===== src/rtl/range_match_tree_level.sv =====
`default_nettype none
// ============================================================================
// Module   : range_match_tree_level
// Purpose  : One pipelined level of the range-match search tree. It compares
//            the header field against the current node's boundary and emits
//            the child index. The output stage has a one-entry skid buffer.
// Options  : RMT_LEVEL_STATS_EN adds the lt_count statistics port.
// Revision : 1.0 - initial release
// ============================================================================
module range_match_tree_level #(
    parameter int data_width = 8,
    parameter int level      = 2,
    parameter int idx_width  = 2
) (
    input  logic                  clk,
    input  logic                  reset,
    input  logic                  in_valid,
    output logic                  in_ready,
    input  logic [data_width-1:0] in_data,
    input  logic [idx_width-1:0]  in_idx,
    output logic                  out_valid,
    input  logic                  out_ready,
    output logic [data_width-1:0] out_data,
    output logic [idx_width:0]    out_idx,
    input  logic                  cfg_we,
    input  logic [idx_width-1:0]  cfg_addr,
    input  logic [data_width-1:0] cfg_wdata
`ifdef RMT_LEVEL_STATS_EN
    ,
    output logic [15:0]           lt_count
`endif
);

    localparam int c_nodes = 1 << level;

    logic [data_width-1:0] r_bound [c_nodes];
    logic [data_width-1:0] w_target;
    logic [idx_width-1:0]  w_node;
    logic                  w_lt;
    logic [idx_width:0]    w_res_idx;
    logic                  w_accept;
    logic                  w_consume;

    logic                  r_out_valid;
    logic [data_width-1:0] r_out_data;
    logic [idx_width:0]    r_out_idx;
    logic                  r_skid_valid;
    logic [data_width-1:0] r_skid_data;
    logic [idx_width:0]    r_skid_idx;

    // The root level has a single node, so the incoming index carries nothing.
    generate
        if (level == 0) begin : g_root
            assign w_target = r_bound[0];
            assign w_node   = '0;
        end else begin : g_inner
            assign w_target = r_bound[in_idx];
            assign w_node   = in_idx;
        end
    endgenerate

    assign w_lt      = (in_data < w_target);
    assign w_res_idx = {w_node, ~w_lt};
    assign w_accept  = in_valid & ~r_skid_valid;
    assign w_consume = r_out_valid & out_ready;

    // Addresses beyond the node count never match and are dropped.
    always_ff @(posedge clk or posedge reset) begin
        if (reset) begin
            for (int i = 0; i < c_nodes; i++) begin
                r_bound[i] <= '0;
            end
        end else if (cfg_we) begin
            for (int i = 0; i < c_nodes; i++) begin
                if (cfg_addr == idx_width'(i)) begin
                    r_bound[i] <= cfg_wdata;
                end
            end
        end
    end

    always_ff @(posedge clk or posedge reset) begin
        if (reset) begin
            r_out_valid  <= 1'b0;
            r_out_data   <= '0;
            r_out_idx    <= '0;
            r_skid_valid <= 1'b0;
            r_skid_data  <= '0;
            r_skid_idx   <= '0;
        end else begin
            if (!r_out_valid || w_consume) begin
                if (r_skid_valid) begin
                    r_out_valid <= 1'b1;
                    r_out_data  <= r_skid_data;
                    r_out_idx   <= r_skid_idx;
                end else if (w_accept) begin
                    r_out_valid <= 1'b1;
                    r_out_data  <= in_data;
                    r_out_idx   <= w_res_idx;
                end else begin
                    r_out_valid <= 1'b0;
                end
            end

            if (r_skid_valid) begin
                if (w_consume) begin
                    r_skid_valid <= 1'b0;
                end
            end else if (w_accept && r_out_valid && !out_ready) begin
                r_skid_valid <= 1'b1;
                r_skid_data  <= in_data;
                r_skid_idx   <= w_res_idx;
            end
        end
    end

    assign in_ready  = ~r_skid_valid;
    assign out_valid = r_out_valid;
    assign out_data  = r_out_data;
    assign out_idx   = r_out_idx;

`ifdef RMT_LEVEL_STATS_EN
    logic [15:0] r_lt_count;

    always_ff @(posedge clk or posedge reset) begin
        if (reset) begin
            r_lt_count <= '0;
        end else if (w_accept && w_lt && (r_lt_count != 16'hFFFF)) begin
            r_lt_count <= r_lt_count + 16'd1;
        end
    end

    assign lt_count = r_lt_count;
`endif

endmodule
`default_nettype wire

===== config.mk =====
export PLATFORM = ihp-sg13g2
export DESIGN_NAME = range_match_tree_level
export DESIGN_NICKNAME = d
export VERILOG_FILES = /design/src/rtl/range_match_tree_level.sv
export SDC_FILE = /design/constraint.sdc
export NUM_CORES = 1
export LEC_CHECK = 0
export ABC_AREA = 1
export BUFFER_PORTS_ARGS = -buffer_cell sg13g2_buf_2
export CAP_MARGIN = 30
export CORE_MARGIN = 20
export CORE_UTILIZATION = 25
export CTS_CLUSTER_SIZE = 5
export DETAILED_ROUTE_END_ITERATION = 8
export HOLD_SLACK_MARGIN = 0.05
export SLEW_MARGIN = 40
export SYNTH_ARGS = -nofsm -noshare
export SYNTH_HDL_FRONTEND = slang
export SYNTH_SLANG_ARGS = --single-unit

===== constraint.sdc =====
create_clock -name clk -period 4.2 [get_ports clk]
set_input_delay 0.84 -clock clk [delete_from_list [all_inputs] [get_ports clk]]
set_output_delay 0.84 -clock clk [all_outputs]
set_load 0.05 [all_outputs]

==> impl_metrics.ini, run 1 <==
[outcome]
status = completed

[global_routing]
grt_usage_pct = 3.61
grt_antenna_before_repair = 0
grt_pass1_wl_um = 13700
grt_max_degree = 9
grt_pass1_vias = 2205
grt_overflow = 0

[yosys]
seq_area_frac_synth_pct = 54.8
synth_warnings = 1
syn_avg_cell_area_sq_um = 16.5
yosys.area.top_type = dfrbpq_1
synth.area.top_cells = dfrbpq_1 55%, nand2_1 12%, o21ai_1 10%
syn_nets = 329
synth_area_sq_mm = 0.00501
synth_top_area_share_pct = 54.8
ys_seq_elements = 56
netlist_instances = 304
synth_cell_types = 19

[final_layout]
fill_cells = 1309
final_nets = 390
postLayoutCoreUtil_pct = 28.6
regArea_sq_mm = 0.00274
antenna_cells = 0
synthToLayoutAreaGrowth_pct = 9.78
drive_gt1_share_pct = 16.8
multi_input_area_sq_mm = 0.00181

[timing]
whs_ns = 0.289
slew_viol_final = 0
setup_tns_ns = 0
setup_viol = 0
period_minus_slack_ns = 1.92
slew_headroom_pct = 91.1
final-hold-violation-count = 0
worst_pin_slew_ns = 0.223
fin_skew_ns = 0.00304
max_freq_mhz = 521
rsz0062_at_grt = false
period_share_pct = 45.7
drv_fanout = 0

[cts]
cts_resized = 0
cts_hold_buf = 0
path_clk_slew_ns = 0.03
cts_sinks = 56
cts_buffers = 9
htreeDepth = 3
clockBufferDepth = 2
postCtsSetupBuffers = 0
cts_tree = built
clk_latency_ns = 0.17
cts_root_buf = buf_8

[power_and_ir_drop]
peakVddDrop_v = 0.00221
power_leakage_nw = 878
power_density_mw_per_mm2 = 292

[worst_setup_path]
critical_path_class = input port to flop
reg2reg_slack_ns = 2.96
crit_slowest_cell = buf_1
worst_path_most_repeated_cell = nand2_2
cp-end-kind = flop
cp_top_family = buffers and inverters
path_buf_inv = 4
critPathArrivalTime_ns = 1.98
crit_chain = buf_2 -> buf_1 -> buf_1 -> a21oi_1 -> o21ai_1 -> nand2_2 -> inv_1 -> a22oi_1 -> nand2_2 -> nand2_2 -> nand2_2 -> nand3_1 -> nand2_1 -> nand2_1
cp_slowest_stage_delay_ns = 0.20
worst_setup_path_start_kind = input port
path_max_fanout = 8
worst-endpoint-required_ns = 4.26

[route]
drtIter0Drc = 94
avgViaCountPerCell = 5.76
drc_errors = 0
wire_per_inst_um = 23.5
dr.pass1.iters = 4
vias = 2092
routed_wl_um = 8530
ant_nets = 0

[placement]
io_buffers = 37
gp_congestion = 0.490
detailed_place_hpwl_um = 6900

[run]
maxCapViolations = 0

[floorplan]
nWellTaps = 0
die_x_um = 182
die_h_um = 182
core_area_sq_mm = 0.0192
num_io_pins = 38
num_rows = 36
initial_core_util_pct = 26.1
dieArea_sq_mm = 0.0330

[hold_path]
hold_path.class = flop to flop
## worst reg2reg max path: cells and delay by family (launching register included)
| family | cells | stage delay (ns) |
|---|---|---|
| compound gates | 1 | 0.11 |
| buf+inv | 6 | 0.61 |
| flops | 1 | 0.19 |
| simple gates | 2 | 0.18 |
## worst paths after layout
| check | startpoint | endpoint | cells after the start |
|---|---|---|---|
| worst min register to register | r_skid_data[7] | r_skid_data[7] | 2 |
| worst min-delay path | r_skid_data[7] | r_skid_data[7] | 2 |
| worst max register to register | out_valid | r_skid_data[3] | 9 |
| min in group asynchronous | reset | out_data[6] | 2 |
| max in group asynchronous | reset | r_bound[4] | 5 |
| worst max-delay path | in_idx[0] | out_idx[0] | 14 |
## synth_stat cells (all sizes together)
cell type  number
o21ai          57
inv            32
nand3          13
nor2            7
buf            15
nor3            1
dfrbpq         56
a21o            2
a22oi           3
and2            1
nor2b           1
nand2          90
mux2           10
a21oi          15
nand2b          1
## per-stage QoR
| stage | area [sq um] | power (W) | worst slack (ns) | instances |
|---|---|---|---|---|
| floorplan | 5010 | 0.00124 | 2.17 | 304 |
| global placement | 5290 | 0.00133 | 2.16 | 354 |
| detailed placement | 5290 | 0.00134 | 2.12 | 354 |
| CTS | 5500 | 0.00162 | 2.30 | 363 |
| global route | 5500 | 0.00168 | 2.18 | 363 |
| finish | 5500 | 0.00161 | 2.28 | 363 |
## state kept, by name, indices dropped and copies added, names as in the netlist
signal and flops:
out_valid 1, r_skid_valid 1, r_skid_idx 3, r_bound 32, r_skid_data 8, out_idx 3
out_data 8
## placed cells by master, fill, tap and decap left out
cell	Yosys	final
a21oi_1	13	13
buf_2	0	37
buf_1	11	28
nand3_1	13	13
nor2b_1	1	1
buf_8	0	9
dfrbpq_1	56	56
nand2_2	10	10
mux2_1	10	10
nor3_2	1	1
inv_8	2	2
a21o_1	2	2
nand2b_1	1	1
a22oi_1	3	3
a21oi_2	2	2
nor2_1	7	7
o21ai_1	57	57
nand2_1	80	80
and2_1	1	1
inv_1	30	30
## layout make-up
class,count,share of cell area [%]
repair buffers,65,9.80
clock buffers,9,3.86
multi-input cells,201,32.8
inverters,32,3.63
flip-flops and latches,56,49.9
## layer usage
metal   GRT usage, %  wire, um  share of wire (%)
Metal2          8.57      4340                 51
Metal3          6.12      4050                 47
Metal4             0       147                1.7
Metal5             0         0                  0
## logic make-up (layout without fill, tap and decap cells)
group | count (synthesis) | after routing | synth area share (%)
simple gates | 114 | 114 | 18.0
buf+inv | 47 | 106 | 9.20
mux | 10 | 10 | 3.62
compound gates | 77 | 77 | 14.4
flops | 56 | 56 | 54.8
## where the power goes
part / internal, W / total, W / switching (W)
combinational: 0.000126 / 0.000345 / 0.000219
sequential: 0.000930 / 0.000982 / 0.0000521
clock: 0.000158 / 0.000280 / 0.000121
total: 0.00121 / 0.00161 / 0.000392
(Power assumes the default switching activity.)
==> run 2, diff against run 1 <==
==> constraint.sdc (replaced) <==
create_clock -name clk -period 1.7 [get_ports clk]
set_input_delay 0.34 -clock clk [delete_from_list [all_inputs] [get_ports clk]]
set_output_delay 0.34 -clock clk [all_outputs]
set_load 0.05 [all_outputs]
==> impl_metrics.ini, run 2 (same netlist as run 1, synthesis figures left out) <==
[outcome]
status = completed

[floorplan]
num_rows = 36
nWellTaps = 0
die_h_um = 182
die_x_um = 182
num_io_pins = 38
initial_core_util_pct = 26.1
dieArea_sq_mm = 0.0330
core_area_sq_mm = 0.0192

[final_layout]
synthToLayoutAreaGrowth_pct = 10.4
most-common-layout-cells = 80 x nand2_1, 57 x o21ai_1, 56 x dfrbpq_1
antenna_cells = 0
fill_cells = 1307
drive_gt1_share_pct = 17.3
final_area_sq_mm = 0.00553
largest_reg_flops = 32
final_nets = 392
layout_commonest_cell = nand2_1
largest-register = r_bound
multi_input_area_sq_mm = 0.00181
regArea_sq_mm = 0.00274

[placement]
detailed_place_hpwl_um = 6980
gp_congestion = 0.488
pre_cts_slack_ns = 0.215
io_buffers = 37
dpl_cell_area_sq_mm = 0.00532

[global_routing]
grt_pass1_wl_um = 13800
grt_max_degree = 9
grt_usage_pct = 3.67
grt_antenna_before_repair = 0
grt_overflow = 0
grt_pass1_vias = 2241

[cts]
clk_latency_ns = 0.18
cts_tree = built
cts_hold_buf = 0
path_clk_slew_ns = 0.03
clockBufferDepth = 2
cts_resized = 0
htreeDepth = 3
cts_sinks = 56
postCtsSetupBuffers = 0
cts_root_buf = buf_8
cts_buffers = 9

[timing]
period_minus_slack_ns = 1.31
slew_viol_final = 0
max_freq_mhz = 764
rsz0062_at_grt = false
slew_headroom_pct = 87.0
period_share_pct = 77.0
whs_ns = 0.291
fin_ws_ns = 0.392
setup_tns_ns = 0
final-hold-violation-count = 0
fin_skew_ns = 0.00229
worst_pin_slew_ns = 0.326
setup_viol = 0
drv_fanout = 0

[worst_setup_path]
timing.rr.end = out_data[2]
worst_setup_path_start_kind = input port
cp-end-kind = flop
critPathArrivalTime_ns = 1.37
timing.rr.start = r_skid_valid
critPathLaunch = in_idx[0]
worst-endpoint-required_ns = 1.76
reg2reg_slack_ns = 0.61
critical_path_class = input port to flop
rr_worst_depth = 6
path_max_fanout = 8

[hold_path]
hold_path.class = flop to flop
hp-start = r_skid_idx[2]
hold_path_depth = 2
hold_end = r_skid_idx[2]

[route]
drtIter0Drc = 44
wl_metal3_um = 4200
ant_nets = 0
wire_per_inst_um = 23.6
drt-metal2-wl_um = 4360
routed_wl_um = 8630
vias = 2109
drc_errors = 0
dr.pass1.iters = 4
metal4_length_um = 67
avgViaCountPerCell = 5.78

[power_and_ir_drop]
power_leakage_nw = 877
peakVddDrop_v = 0.00708
power_density_mw_per_mm2 = 718

[run]
maxCapViolations = 0
## run 2: cell count changes in the layout (fill, tap and decap cells not counted)
cell and delta:
buf_2 +1, buf_8 +1
## run 2: stage by stage
step	cells	util, %	total power, W
3_5_place_dp	356	27.7	0.00331
4_1_cts	365	28.8	0.00400
2_1_floorplan	304	-	0.00306
6_report	365	28.8	0.00397
3_3_place_gp	356	27.7	0.00329
5_1_grt	365	28.8	0.00416
## run 2: layout make-up
class	count	area share [%]
multi-input cells	201	32.6
inverters	32	3.61
repair buffers	67	10.3
clock buffers	9	3.84
flip-flops and latches	56	49.6
## run 2: worst max-delay path by stage
stage	cells past startpoint	slack, ns	to
after floorplan	1	0.17	out_data[0]
after global placement	14	0.26	out_idx[0]
after detailed placement	14	0.22	out_idx[0]
after CTS	14	0.41	out_idx[0]
after global routing	14	0.33	out_idx[0]
final	14	0.39	out_idx[0]
## run 2: worst max-delay path, cell delays in order
cell,delay (ns)
buf_2,0.10
buf_1,0.17
buf_1,0.16
a21oi_1,0.08
o21ai_1,0.07
nand2_2,0.07
inv_1,0.04
a22oi_1,0.06
nand2_2,0.05
nand2_2,0.04
nand2_2,0.04
nand3_1,0.07
nand2_1,0.04
nand2_1,0.04
## run 2: per-layer routing
layer / share of wire, % / vias to the layer above / global-route usage (%)
Metal1: - / 1155 / -
Metal2: 51 / 940 / 8.50
Metal3: 49 / 14 / 6.39
Metal4: 0.78 / 0 / 0
Metal5: 0 / - / 0
## run 2: report_power, final
| part | internal, W | total [W] | switching [W] |
|---|---|---|---|
| sequential | 0.00230 | 0.00243 | 0.000129 |
| combinational | 0.000314 | 0.000855 | 0.000541 |
| clock | 0.000390 | 0.000691 | 0.000301 |
==> run 3, diff against run 2 <==
--- a/config.mk
+++ b/config.mk
@@ -5,7 +5,7 @@
 export SDC_FILE = /design/constraint.sdc
 export NUM_CORES = 1
 export LEC_CHECK = 0
-export ABC_AREA = 1
+export ABC_AREA = 0
 export BUFFER_PORTS_ARGS = -buffer_cell sg13g2_buf_2
 export CAP_MARGIN = 30
 export CORE_MARGIN = 20
==> constraint.sdc (replaced) <==
create_clock -name clk -period 1.2 [get_ports clk]
set_input_delay 0.24 -clock clk [delete_from_list [all_inputs] [get_ports clk]]
set_output_delay 0.24 -clock clk [all_outputs]
set_load 0.05 [all_outputs]
==> impl_metrics.ini, run 3 <==
[global_routing]
grt_max_degree = 9
grt_overflow = 0
grt.busiest_layer = Metal2
grtUsagemetal3_pct = 6.79
grt_use_metal2_pct = 7.62
grt_pass1_wl_um = 12400
use_metal4_pct = 0
grt_usage_pct = 3.59
grt_antenna_before_repair = 0
grt_pass1_vias = 1895

[route]
wire_per_inst_um = 28.8
avgViaCountPerCell = 6.21
ant_nets = 0
dr.pass1.iters = 4
vias = 1750
drc_errors = 0
drtIter0Drc = 37
routed_wl_um = 8130

[final_layout]
antenna_cells = 0
synthToLayoutAreaGrowth_pct = 13.1
final_area_sq_mm = 0.00535
regArea_sq_mm = 0.00274
largest_reg_flops = 32
most-common-layout-cells = 56 x dfrbpq_1, 44 x buf_2, 36 x mux2_1
final_nets = 309
instances_no_fill = 282
fill_cells = 1206
layout_commonest_cell = dfrbpq_1
largest-register = r_bound
multi_input_area_sq_mm = 0.00179
drive_gt1_share_pct = 21.3
postLayoutCoreUtil_pct = 29.5

[floorplan]
num_io_pins = 38
die_h_um = 178
dieArea_sq_mm = 0.0315
nWellTaps = 0
die_x_um = 178
core_area_sq_mm = 0.0182
num_rows = 35
initial_core_util_pct = 26.1

[power_and_ir_drop]
comb_power_share_pct = 17.9
switching_share_pct = 20.6
p_switching_w = 0.000943
power_density_mw_per_mm2 = 857
p_clk_share_pct = 14.2
power_leakage_nw = 824
intPower_w = 0.00364
seqPwrFrac_pct = 67.9
peakVddDrop_v = 0.00706

[yosys]
synth.most_common_cell = dfrbpq_1
syn_avg_cell_area_sq_um = 22.0
synth_area_sq_mm = 0.00473
ys.flop_type = dfrbpq_1
ys_seq_elements = 56
netlist_instances = 215
synth_cell_types = 24
yosys.area.top_type = dfrbpq_1
synth_top_area_share_pct = 58.0
synth_warnings = 1
syn_nets = 240
synth.area.top_cells = dfrbpq_1 58%, mux2_1 14%, mux4_1 5.6%
yosys-top-cells-count = 56 x dfrbpq_1, 36 x mux2_1, 21 x a21oi_1
seq_area_frac_synth_pct = 58.0

[worst_setup_path]
timing.rr.end = out_idx[0]
timing.rr.start = r_bound[18]
reg2reg_slack_ns = 0.13
critical_path_class = input port to flop
worst-endpoint-required_ns = 1.32
critPathArrivalTime_ns = 1.25
crit_end = out_idx[0]
worst_setup_path_start_kind = input port
rr_worst_depth = 5
cp-end-kind = flop
path_max_fanout = 7
critPathLaunch = in_idx[1]

[cts]
htreeDepth = 3
cts_hold_buf = 0
cts_buffers = 9
cts_tree = built
cts_resized = 0
cts_sinks = 56
cts_root_buf = buf_4
path_clk_slew_ns = 0.05
postCtsSetupBuffers = 0
clk_latency_ns = 0.24
clockBufferDepth = 2

[timing]
slew_viol_final = 0
fin_skew_ns = 0.00641
max_freq_mhz = 886
final-hold-violation-count = 0
setup_tns_ns = 0
drv_fanout = 0
setup_viol = 0
period_minus_slack_ns = 1.13
rsz0062_at_grt = false
worst_pin_slew_ns = 0.608
period_share_pct = 94.0
whs_ns = 0.165
slew_headroom_pct = 75.8

[placement]
dpl_cell_area_sq_mm = 0.00522
place_inst = 273
io_buffers = 37
gp_congestion = 0.483
detailed_place_hpwl_um = 6400

[run]
maxCapViolations = 0

[outcome]
status = completed

[hold_path]
hold_path.class = input port to flop
[run 3: cell types whose count changed after synthesis, sizes merged, moves of 6 or more]
cell   before  now
a21oi      15   21
inv        32   13
mux2       10   37
mux4        0    7
nand3      13    3
nor2        7   16
nand2      90    9
o21ai      57    8
and2        1   12
[run 3: layer usage]
metal / vias to the layer above / wire length (um)
Metal1: 947 / -
Metal2: 790 / 3860
Metal3: 13 / 4230
Metal4: 0 / 43
Metal5: - / 0
[run 3: layout make-up]
class	count	share of cell area, %
sequential	56	51.3
multi-input combinational	136	33.5
timing repair buffer	68	11.5
clock buffer	9	2.44
inverter	13	1.36
[run 3: cells by family (layout without fill, tap and decap cells)]
kind of cell	count (synthesis)	in the layout	synth area share, %
muxes	44	44	19.9
DFF	56	56	58.0
AOI/OAI and AO/OA	39	39	8.24
buffers and inverters	23	90	4.18
and+or+nand+nor	53	53	9.77
[run 3: through the flow]
| stage | setup WS (ns) | power (W) |
|---|---|---|
| detailed placement | -0.175 | 0.00398 |
| global placement | -0.129 | 0.00395 |
| floorplan | 0.0832 | 0.00370 |
| CTS | 0.0811 | 0.00463 |
| finish | 0.0715 | 0.00458 |
| global route | 0.0171 | 0.00476 |
[run 3: how the worst min path moves through the flow]
| stage | to | slack (ns) | cells past startpoint | start |
|---|---|---|---|---|
| 2_1_floorplan | r_skid_data[7] | 0.26 | 2 | r_skid_data[7] |
| 3_3_place_gp | r_skid_data[4] | 0.27 | 2 | r_skid_data[4] |
| 3_5_place_dp | r_skid_data[7] | 0.27 | 2 | r_skid_data[7] |
| 4_1_cts | r_skid_valid | 0.15 | 2 | out_ready |
| 5_1_grt | r_skid_valid | 0.15 | 2 | out_ready |
| 6_report | r_skid_valid | 0.16 | 2 | out_ready |
[run 3: power groups by stage]
stage	clock (W)	sequential, W	combinational [W]
floorplan	0	0.00326	0.000441
global placement	0	0.00314	0.000811
detailed placement	0	0.00315	0.000828
CTS	0.000676	0.00312	0.000832
global route	0.000729	0.00314	0.000890
finish	0.000651	0.00311	0.000820
[run 3: critical path, cell delays in order]
cell	delay [ns]
buf_2	0.14
buf_2	0.14
nor2b_1	0.13
a221oi_1	0.08
or4_1	0.21
a221oi_1	0.20
a21oi_1	0.11
